[src/rtl/pipe_stage.sv]
// pipe_stage: valid/ready pipeline register with flush and a saturating upstream-stall counter.
// Define PIPE_STAGE_SKID_EN to add a second (skid) entry so in_ready is registered.
module pipe_stage #(
  parameter int               WIDTH  = 32,
  parameter logic [WIDTH-1:0] BUBBLE = {WIDTH{1'b0}}
) (
  input  logic             clk,
  input  logic             reset,
  input  logic             flush,
  input  logic             in_valid,
  output logic             in_ready,
  input  logic [WIDTH-1:0] in_data,
  output logic             out_valid,
  input  logic             out_ready,
  output logic [WIDTH-1:0] out_data,
  output logic [1:0]       occupancy,
  output logic [15:0]      stall_cnt
);
  logic             r_valid;
  logic [WIDTH-1:0] r_data;
  logic [15:0]      r_stall;
  logic             w_accept;
  logic             w_release;
  assign w_accept  = in_valid && in_ready;
  assign w_release = r_valid && out_ready;
  assign out_valid = r_valid;
  assign out_data  = r_data;
  assign stall_cnt = r_stall;
  always_ff @(posedge clk or posedge reset) begin
    if (reset)
      r_stall <= '0;
    else if (in_valid && !in_ready && !flush && r_stall != 16'hFFFF)
      r_stall <= r_stall + 16'd1;
  end
`ifdef PIPE_STAGE_SKID_EN
  logic             r_skid_valid;
  logic             r_in_ready;
  logic [WIDTH-1:0] r_skid_data;
  assign in_ready  = r_in_ready;
  assign occupancy = {r_skid_valid, r_valid && !r_skid_valid};
  // in_ready is precomputed as "not going to hold two entries", so out_ready never reaches it combinationally
  always_ff @(posedge clk or posedge reset) begin
    if (reset) begin
      r_valid      <= 1'b0;
      r_data       <= BUBBLE;
      r_skid_valid <= 1'b0;
      r_skid_data  <= BUBBLE;
      r_in_ready   <= 1'b1;
    end else if (flush) begin
      r_valid      <= 1'b0;
      r_data       <= BUBBLE;
      r_skid_valid <= 1'b0;
      r_skid_data  <= BUBBLE;
      r_in_ready   <= 1'b1;
    end else if (r_skid_valid) begin
      if (out_ready) begin
        r_data       <= r_skid_data;
        r_skid_valid <= 1'b0;
        r_skid_data  <= BUBBLE;
        r_in_ready   <= 1'b1;
      end
    end else if (w_accept && r_valid && !out_ready) begin
      r_skid_valid <= 1'b1;
      r_skid_data  <= in_data;
      r_in_ready   <= 1'b0;
    end else if (w_accept) begin
      r_valid <= 1'b1;
      r_data  <= in_data;
    end else if (w_release) begin
      r_valid <= 1'b0;
      r_data  <= BUBBLE;
    end
  end
`else
  assign in_ready  = !r_valid || out_ready;
  assign occupancy = {1'b0, r_valid};
  always_ff @(posedge clk or posedge reset) begin
    if (reset) begin
      r_valid <= 1'b0;
      r_data  <= BUBBLE;
    end else if (flush) begin
      r_valid <= 1'b0;
      r_data  <= BUBBLE;
    end else if (w_accept) begin
      r_valid <= 1'b1;
      r_data  <= in_data;
    end else if (w_release) begin
      r_valid <= 1'b0;
      r_data  <= BUBBLE;
    end
  end
`endif
endmodule

[config.mk]
export PLATFORM = asap7
export DESIGN_NAME = pipe_stage
export DESIGN_NICKNAME = d
export VERILOG_FILES = /design/src/rtl/pipe_stage.sv
export SDC_FILE = /design/constraint.sdc
export NUM_CORES = 1
export LEC_CHECK = 0
export ABC_CLOCK_PERIOD_IN_PS = 200
export BUFFER_PORTS_ARGS = -buffer_cell BUFx2_ASAP7_75t_R
export CORE_MARGIN = 1.5
export CORE_UTILIZATION = 50
export CORNER = BC
export CTS_BUF_LIST = BUFx8_ASAP7_75t_R
export CTS_CLUSTER_DIAMETER = 25
export DETAILED_ROUTE_END_ITERATION = 10
export GPL_ROUTABILITY_DRIVEN = 0
export GPL_TIMING_DRIVEN = 0
export MAX_ROUTING_LAYER = M5
export PLACE_DENSITY_LB_ADDON = 0.25
export SLEW_MARGIN = 20
export SYNTH_ARGS = -nofsm -noshare
export SYNTH_HDL_FRONTEND = slang
export SYNTH_SLANG_ARGS = --single-unit
[constraint.sdc]
# times in ps, capacitances in fF
create_clock -name clk -period 200 [get_ports clk]
set_input_delay 20 -clock clk [delete_from_list [all_inputs] [get_ports clk]]
set_output_delay 20 -clock clk [all_outputs]
set_load 1 [all_outputs]
# ---- Word level (Yosys, flattened, before mapping)
# Cells that the tools add are included.
dict set report word_totals {
  ff_bits 49
  in_bits 37
  output_inout_bits 52
  word_cells 21
}
dict set report op_classes {
  add_sub_neg 1
  n_eq_ne 1
  mux 6
  reduce_logical 10
}
# op n
set ops {}
lappend ops {{32-bit 2-to-1 mux} 3}
lappend ops {{16-bit by 1-bit adder with 16-bit output, second input constant} 1}
lappend ops {{16-bit inequality test, second input constant} 1}
lappend ops {{1-bit logical AND} 5}
lappend ops {{1-bit logical NOT} 3}
lappend ops {{1-bit 2-to-1 mux} 3}
lappend ops {{3-bit nonzero test} 1}
lappend ops {{1-bit logical OR} 1}

# ---- Depth between registers and ports, before layout
# Gate-level depths: netlist (run 1).
dict set report depth {
  word_depth 6
  depth_mapped 5
  mapped_depth_nobuf 5
}

# ---- Worst setup path after synthesis (run 1)
# Ideal clock, no wire load.
dict set report synth_timing {
  kind {flip-flop to flip-flop}
  startpoint {register r_stall[1] (netlist: stall_cnt[1])}
  endpoint {register r_stall[15] (netlist: stall_cnt[15])}
  setup_time_ps 15.2
  t_arrival_ps 164.4
  t_required_ps 184.8
  setup_slack_ps 20.5
  stages_incl_launch_ff 5
  path_buffers 0
  synth_period_minus_slack_ps 179.5
  cell_sequence {DFFASRHQNx1 OR4x2 OR2x2 OR5x1 OAI21x1}
}
dict set report synth_between {
  elab_chain_len 2
  elab_cells_between_ends 3
  cone_classes {add/sub: 1; eq/ne: 1; reduce/logical: 1}
}
# element line_no
set synth_lines {}
lappend synth_lines {{start, declared} 21} ;# logic [15:0] r_stall;
lappend synth_lines {{start signal, assigned} 33} ;# r_stall <= r_stall + 16'd1;
lappend synth_lines {{branches (longest 2 deep; another with 16-bit by 1-bit adder with 16-bit output)} n/a}
# Parallel ways; which one is timed is not known.
# A chain may end at the register's enable or synchronous reset.

# ---- Worst setup path after layout (run 1)
dict set report layout_timing {
  startpoint {register r_stall[1] (netlist: stall_cnt[1])}
  endpoint {register r_stall[9] (netlist: stall_cnt[9])}
}
# The elaborated chain is that of the path after synthesis.

==> impl_results.md, run 1 <==
* Worst vdd rail ir drop at 5.42 mV
* Min Hold Slack at 1.03 ps
* Synth async-reset ratio at 100%
* Initial Utilization at 51.7%
* Largest cells by area after synthesis: DFFASRHQNx1, AO32x1, INVx1, XNOR2x2, BUFx2
* CP max FO at 6
* Skew final at 2.47 ps
* Top-count cell post-synth: INVx1
* Ant diodes at 0
* Min-delay worst type: in2reg
* Max-slew headroom at 51.1%
* Post-CTS resize count at 0
* Worst Path Buf+Inv at 0
* Placed inst area at 42.7 µm²
* # fillers at 337
* Synth Cell Area at 32.6 µm²
* Power Density at 18300 nW/µm²
* Post-synth top area share at 57.0%
* Post-DP HPWL at 573 µm
* Tot GR Track Use at 9.88%
* Total Die Area at 123 µm²
* Crit path max-delay family: simple AND/OR/NAND/NOR gates
* Final WL at 762 µm
* Top Ports at 89
* CP Cell Sequence: OR4x2 -> OR2x2 -> OR5x1 -> XNOR2x1
* CORE AREA at 63.0 µm²
* Deepest clock path buffer count at 2
* Area grow syn2layout at 41.4%
* Fin area at 46.1 µm²
* TritonRoute pass-1 iters at 4
* Clock-pin transition on the worst setup and hold timing paths at 13 ps
* Unique masters post-synth at 25
* Fin Setup TNS at 0 ps
* Die width at 11.1 µm
* Final min period at 193 ps
* Largest net degree at the start of global routing at 50
* PortBufs at 87
* Max-cap violations at 0
* DRT antenna net count at 0
* Seq/Total Area, Yosys at 57.0%
* DRC viols at 0
* Final period util at 96.3%
* RSZ-0062 raised after global routing: no
* Synthesized flop and latch total at 49
* WS Path Type: reg2reg
* Num CTS Buffers at 5
* Die Y at 11.1 µm
* Post-Syn Area per Cell at 0.157 µm²
* H-tree depth at 2
* Avg WL per Cell at 1.73 µm
* Post-synth top cells: INVx1, DFFASRHQNx1, AO32x1
* Design Power at 0.843 mW
* Dominant synthesized flop cell: DFFASRHQNx1
* Share of cells above drive strength 1 at 43.5%
* CP required at 223 ps
* Status: completed
* Multi-input gate area at 10.7 µm²
* Post-Route Utilization at 73.2%
* Global route overflow at 0
* Fin. max-slew vios at 0
* Non-Filler Instances at 440
* Crit-path slowest cell: DFFASRHQNx1
* Biggest area consumer among synthesized cells: DFFASRHQNx1
* Max Clk Rate at 5190 MHz
* Std cell rows at 29
* Yosys warning count at 1
* Vias in the first global route at 2528
* First-pass GRT wire length at 1.20 mm
* Final setup vio count at 0
* FF+latch area at 18.6 µm²
* Crit start category: flop
* Vias at 2671
* Worst-Skew Late Latency at 37 ps
* Worst-margin pin slew at 157 ps
* Max incr delay on CP at 56 ps
* Pre-CTS setup slack at 11.0 ps
* Post-CTS Setup Inserts at 0
* Initial DRC count at 87
* Nets@finish at 419
* Root Buffer: BUFx8
* Clock Sink Count at 49
* Hold_buf cts at 32
* Placed Cells at 401
* Final hold vios at 0
* Cell count after synthesis at 208
* Vias/cell at 6.07
* P_leak at 21.4 nW
* Worst setup margin at 7.49 ps
* Worst Setup End Kind: flop
* CTS tree: built
* Arrival time worst endpoint at 215 ps
state kept, by name, summed over array words and instances, names as in the netlist:
name	flops
out_valid	1
out_data	32
stall_cnt	16
power breakdown:
part	switching [mW]	leakage (nW)	internal, mW
clock	0.116	0.843	0.118
sequential	0.0429	5.40	0.323
combinational	0.111	15.1	0.132
total	0.270	21.4	0.573
cell usage in the layout, fill, tap and decap left out, types with 4 or more instances in the layout:
cell         instances
DFFASRHQNx1         49
TIEHIx1             49
XNOR2x2             11
BUFx8                5
OR4x1                4
INVx1               55
BUFx2              130
AO32x1              32
AND5x1               4
OR3x1                4
OA211x2              4
OR3x2                4
NOR2x1               6
worst reg2reg max path: stages (launching register included):
cell	delay, ps
DFFASRHQNx1	56
OR4x2	44
OR2x2	25
OR5x1	42
XNOR2x1	12
cell type report:
class | count | area share, %
Sequential cell | 49 | 40.3
Multi-Input combinational cell | 90 | 23.2
Timing Repair Buffer | 119 | 18.8
Inverter | 56 | 5.35
Tie cell | 50 | 4.75
Tap cell | 58 | 3.67
Clock buffer | 5 | 1.90
Buffer | 11 | 1.74
Clock inverter | 2 | 0.285
metal layers:
layer	wire, µm	global-route usage, %	up-vias
M1	-	-	1002
M2	270	17.0	1422
M3	362	14.8	200
M4	85	2.38	47
M5	43	3.07	0
M6	0	-	0
M7	0	-	-
kinds of logic after synthesis:
group / synth area share [%]
buffers and inverters: 9.97
DFF: 57.0
AOI/OAI and AO/OA: 15.5
and+or+nand+nor: 10.3
xor gates and xnor gates: 7.02
other: 0.268
worst paths after layout:
kind,startpoint,to,slack [ps],depth (start not counted)
worst min-delay path,in_valid,out_valid,1,2
max in group asynchronous,reset,out_data[16],151,2
worst min register to register,stall_cnt[15],stall_cnt[15],40,1
worst max register to register,stall_cnt[1],stall_cnt[9],7,4
worst max-delay path,stall_cnt[1],stall_cnt[9],7,4
min in group asynchronous,reset,out_data[4],16,2
(Power assumes the default switching activity.)
==> inputs of run 2 (changes only) <==
--- a/config.mk
+++ b/config.mk
@@ -10,7 +10,7 @@
 export CORE_MARGIN = 1.5
 export CORE_UTILIZATION = 50
 export CORNER = BC
-export CTS_BUF_LIST = BUFx8_ASAP7_75t_R
+export CTS_BUF_LIST = BUFx4_ASAP7_75t_R
 export CTS_CLUSTER_DIAMETER = 25
 export DETAILED_ROUTE_END_ITERATION = 10
 export GPL_ROUTABILITY_DRIVEN = 0
==> run 2 against run 1 <==
  * Sequential power about the same
  * Largest cell class unchanged
  * Register-to-register slack about the same
  * Cell count increased by 7.7%
  * Fmax is 0.41% lower
  * Core utilization grew 3.4 points
  * Sequential share of layout area is 1.8 points lower
  * Power decreased by 5.2%
  * Via count grew 7.3%
  * Worst setup slack lost 0.79 ps
  * Die area is the same
  * Hold slack improved by 9.5 ps
  * Flip-flop and latch count unchanged
==> impl_results.md, run 2 (synthesis gave the netlist of run 1 again) <==
* Status: completed
* Worst vdd rail ir drop at 5.00 mV
* Hold_buf cts at 62
* Die Y at 11.1 µm
* Die width at 11.1 µm
* Most common cell after layout, fill and taps aside: BUFx2
* PortBufs at 87
* Worst Path Buf+Inv at 0
* Initial Utilization at 51.7%
* Post-Route Utilization at 76.5%
* Nets@finish at 453
* Std cell rows at 29
* Vias in the first global route at 2732
* Largest net degree at the start of global routing at 50
* Worst Setup End Kind: flop
* Post-CTS resize count at 0
* Fin Setup TNS at 0 ps
* Avg WL per Cell at 1.72 µm
* CP Cell Sequence: OR4x2 -> OR2x2 -> OR5x1 -> XNOR2x1
* Vias at 2867
* Power Density at 16600 nW/µm²
* CTS tree: built
* Tot GR Track Use at 10.5%
* DRC viols at 0
* Commonest non-fill, non-tap cells in the layout: BUFx2, INVx1, DFFASRHQNx1, TIEHIx1, AO32x1
* Worst-margin pin slew at 153 ps
* Wl on M2 at 293 µm
* Final min period at 193 ps
* TritonRoute pass-1 iters at 4
* Share of cells above drive strength 1 at 48.1%
* Max Clk Rate at 5170 MHz
* Root Buffer: BUFx4
* Crit-path slowest cell: DFFASRHQNx1
* Clock-pin transition on the worst setup and hold timing paths at 20 ps
* Post-DP HPWL at 573 µm
* Skew final at 2.88 ps
* Deepest clock path buffer count at 2
* Num CTS Buffers at 5
* Clock Sink Count at 49
* Global route overflow at 0
* Detail Route M4 WL at 83 µm
* Area grow syn2layout at 47.9%
* WS Path Type: reg2reg
* Arrival time worst endpoint at 222 ps
* # fillers at 304
* P_leak at 22.5 nW
* CP required at 229 ps
* M3 wire length at 394 µm
* Top Ports at 89
* Max incr delay on CP at 57 ps
* Vias/cell at 6.05
* Pre-CTS setup slack at 11.0 ps
* FF+latch area at 18.6 µm²
* DRT antenna net count at 0
* Final setup vio count at 0
* Crit start category: flop
* Fin. max-slew vios at 0
* Final WL at 817 µm
* Final period util at 96.6%
* Max reg flops at 32
* Ant diodes at 0
* RSZ-0062 raised after global routing: no
* Total Die Area at 123 µm²
* Initial DRC count at 94
* H-tree depth at 2
* CP max FO at 6
* Post-CTS Setup Inserts at 0
* Min-delay worst type: in2reg
* Max-cap violations at 0
* Multi-input gate area at 10.7 µm²
* Worst setup margin at 6.71 ps
* Crit path max-delay family: simple AND/OR/NAND/NOR gates
* Final hold vios at 0
* Max-slew headroom at 52.0%
* First-pass GRT wire length at 1.30 mm
* Worst-Skew Late Latency at 43 ps
* CORE AREA at 63.0 µm²
## run 2: changes by cell type in the layout (fill, tap and decap cells not counted), sizes merged
cell / delta
BUF: +34
## run 2: path summary, 6_finish.rpt
kind,from,to,slack (ps),cells past startpoint
worst max register to register,stall_cnt[1],stall_cnt[9],7,4
min in group asynchronous,reset,out_data[1],12,2
worst min-delay path,flush,out_data[8],11,3
worst max-delay path,stall_cnt[1],stall_cnt[9],7,4
worst min register to register,stall_cnt[15],stall_cnt[15],39,1
max in group asynchronous,reset,stall_cnt[2],161,2
## run 2: layout make-up
class	instances	area share, %
plain buffers	11	1.66
clock buffers	5	1.06
clock inverters	2	0.272
inverters	56	5.11
multi-input cells	90	22.2
flip-flops and latches	49	38.5
well taps	58	3.51
tie cells	50	4.54
repair buffers	153	23.1
## run 2: metal layers
metal  track usage, %  part of all wire, %
M7                  -                    0
M6                  -                    0
M5               3.21                  5.6
M4               1.60                   10
M3               16.4                   48
M2               18.2                   36
## run 2: through the flow
stage / std cells / total power [mW] / hold slack [ps] / instance area, µm²
floorplan: 256 / 0.518 / 22.0 / 34.7
global placement: 401 / 0.599 / 33.7 / 42.7
detailed placement: 401 / 0.601 / 33.9 / 42.7
CTS: 470 / 0.801 / 0.0618 / 47.9
global route: 474 / 0.829 / 9.84 / 48.2
finish: 474 / 0.799 / 10.6 / 48.2
## run 2: worst reg2reg max path, stage delays in order, from the launching register on
cell and delay [ps]:
DFFASRHQNx1 57, OR4x2 44, OR2x2 25, OR5x1 42, XNOR2x1 12
## run 2: where the power goes
group          leakage (nW)  total [mW]  internal [mW]  switching [mW]
combinational          16.6       0.259          0.143           0.116
sequential             5.40       0.364          0.321          0.0430
clock                 0.462       0.177         0.0648           0.112
total                  22.5       0.799          0.529           0.271
==> inputs of run 3 (changes only) <==
--- a/config.mk
+++ b/config.mk
@@ -5,10 +5,10 @@
 export SDC_FILE = /design/constraint.sdc
 export NUM_CORES = 1
 export LEC_CHECK = 0
-export ABC_CLOCK_PERIOD_IN_PS = 200
+export ABC_CLOCK_PERIOD_IN_PS = 190
 export BUFFER_PORTS_ARGS = -buffer_cell BUFx2_ASAP7_75t_R
 export CORE_MARGIN = 1.5
-export CORE_UTILIZATION = 50
+export CORE_UTILIZATION = 52
 export CORNER = BC
 export CTS_BUF_LIST = BUFx4_ASAP7_75t_R
 export CTS_CLUSTER_DIAMETER = 25
@@ -17,7 +17,6 @@
 export GPL_TIMING_DRIVEN = 0
 export MAX_ROUTING_LAYER = M5
 export PLACE_DENSITY_LB_ADDON = 0.25
-export SLEW_MARGIN = 20
 export SYNTH_ARGS = -nofsm -noshare
 export SYNTH_HDL_FRONTEND = slang
 export SYNTH_SLANG_ARGS = --single-unit
==> constraint.sdc (replaced) <==
# times in ps, capacitances in fF
create_clock -name clk -period 190 [get_ports clk]
set_input_delay 19 -clock clk [delete_from_list [all_inputs] [get_ports clk]]
set_output_delay 19 -clock clk [all_outputs]
set_load 1 [all_outputs]
==> run 3 against run 2 <==
  * Register-to-register slack got worse by 6 ps
  * Fmax increased by 2.3%
  * First-iteration DRC count increased by 21%
  * Design area increased by 2.8%
  * Non-clock buffer count increased by 12
  * Clock skew increased by 0.26 ps
  * Via count increased by 1.9%
  * Die area decreased by 2.8%
  * Flip-flop and latch count unchanged
  * Cell count increased by 2.3%
  * Critical path type unchanged
==> impl_results.md, run 3 (synthesis gave the netlist of run 1 again) <==
* Status: completed
* Final min period at 189 ps
* FF+latch area at 18.6 µm²
* Wl on M2 at 275 µm
* CTS tree: built
* CP Cell Sequence: OR4x1 -> OR3x2 -> OA211x2 -> XNOR2x2
* RSZ-0062 raised after global routing: yes
* Share of cells above drive strength 1 at 49.4%
* Crit path max-delay family: simple AND/OR/NAND/NOR gates
* CP max FO at 8
* Max-cap violations at 0
* Multi-input gate area at 10.7 µm²
* CORE AREA at 59.6 µm²
* Clock Sink Count at 49
* Post-DP HPWL at 595 µm
* Total Die Area at 119 µm²
* Tot GR Track Use at 11.5%
* Arrival time worst endpoint at 220 ps
* Vias in the first global route at 2853
* M3 wire length at 429 µm
* Worst-Skew Late Latency at 44 ps
* Deepest clock path buffer count at 2
* Nets@finish at 465
* Die Y at 10.9 µm
* Reg-to-reg endpoint: stall_cnt[2]
* Die width at 10.9 µm
* Worst-margin pin slew at 97.2 ps
* H-tree depth at 2
* Final period util at 99.4%
* Crit-path slowest cell: DFFASRHQNx1
* Std cell rows at 28
* Clock-pin transition on the worst setup and hold timing paths at 19 ps
* Root Buffer: BUFx4
* Max-slew headroom at 69.6%
* Min-delay worst type: in2async
* Worst Path Buf+Inv at 0
* DRC viols at 0
* Largest net degree at the start of global routing at 21
* Area grow syn2layout at 52.0%
* Worst Setup End Kind: flop
* Ant diodes at 0
* Non-Filler Instances at 485
* Crit start category: flop
* Power Density at 17900 nW/µm²
* Detail Route M4 WL at 89 µm
* Worst Reg-to-Reg Cells at 4
* Fin. max-slew vios at 0
* PortBufs at 87
* Worst vdd rail ir drop at 4.89 mV
* TritonRoute pass-1 iters at 4
* Global route overflow at 0
* Vias at 2922
* Commonest non-fill, non-tap cells in the layout: BUFx2, INVx1, DFFASRHQNx1, TIEHIx1, AO32x1
* # fillers at 259
* Initial DRC count at 114
* R2R Setup Slk at 1 ps
* Final setup vio count at 0
* Max reg flops at 32
* WS Path Type: reg2reg
* Reg2reg start: stall_cnt[10]
* Max Clk Rate at 5290 MHz
* Skew final at 3.13 ps
* CP required at 221 ps
* Initial Utilization at 54.7%
* First-pass GRT wire length at 1.39 mm
* Num CTS Buffers at 5
* Avg WL per Cell at 1.76 µm
* Final hold vios at 0
* Final WL at 852 µm
* Max incr delay on CP at 53 ps
* Most common cell after layout, fill and taps aside: BUFx2
* Placed Cells at 401
* DRT antenna net count at 0
* Top Ports at 89
* Vias/cell at 6.02
* P_leak at 23.9 nW
* Min Hold Slack at 6.01 ps
run 3: cell count changes in the layout (fill, tap and decap cells not counted), sizes merged:
cell	delta
BUF	+12
INV	+1
run 3: metrics by stage:
step | setup WS [ps] | instance area (µm²) | power (mW) | setup TNS [ps] | utilization [%]
after floorplan | 10.5 | 34.7 | 0.546 | 0 | -
after global placement | -0.436 | 42.7 | 0.630 | -0.436 | 71.6
after detailed placement | 0.619 | 43.1 | 0.637 | 0 | 72.4
after CTS | 0.901 | 49.1 | 0.876 | 0 | 82.4
after global routing | -1.50 | 49.5 | 0.919 | -4.05 | 83.1
final | 1.06 | 49.5 | 0.886 | 0 | 83.1
run 3: how the worst max path moves through the flow:
stage | start | end | slack, ps | cells past startpoint
4_1_cts | stall_cnt[10] | stall_cnt[2] | 0.9 | 4
6_report | stall_cnt[10] | stall_cnt[2] | 1 | 4
3_5_place_dp | stall_cnt[0] | stall_cnt[15] | 0.6 | 4
3_3_place_gp | stall_cnt[0] | stall_cnt[15] | -0.4 | 4
5_1_grt | stall_cnt[10] | stall_cnt[2] | -1 | 4
2_1_floorplan | stall_cnt[1] | stall_cnt[15] | 10 | 4
run 3: worst register-to-register path: cells and delay by family, from the launching register on:
family	cells	stage delay [ps]
simple gates	2	78
flops	1	53
compound gates	1	26
xor+xnor	1	21
run 3: where the power goes:
part,internal (mW),total [mW],switching (mW),leakage (nW)
clock,0.0715,0.199,0.127,0.527
combinational,0.176,0.318,0.142,18.0
sequential,0.337,0.370,0.0329,5.40
total,0.584,0.886,0.302,23.9
run 3: layer usage:
metal | up-vias | track usage [%] | part of all wire (%)
M6 | 0 | - | 0
M3 | 235 | 17.9 | 50
M7 | - | - | 0
M5 | 0 | 3.91 | 6.7
M2 | 1537 | 18.5 | 32
M4 | 54 | 2.83 | 10
M1 | 1096 | - | -
run 3: layout make-up:
cell class              count  share of cell area [%]
flip-flops and latches     49                    37.5
tie cells                  50                    4.41
repair buffers            165                    25.2
multi-input cells          90                    21.6
clock buffers               5                    1.03
clock inverters             3                   0.441
plain buffers              11                    1.62
inverters                  56                    4.94
well taps                  56                    3.30
run 3: timing repair:
action	4_1_cts	5_1_grt
resized for setup	0	0
pin swaps	0	2
endpoints found under the setup margin	5	6
hold buffers	67	0
setup buffers	4	5
endpoints found under the hold margin	45	0
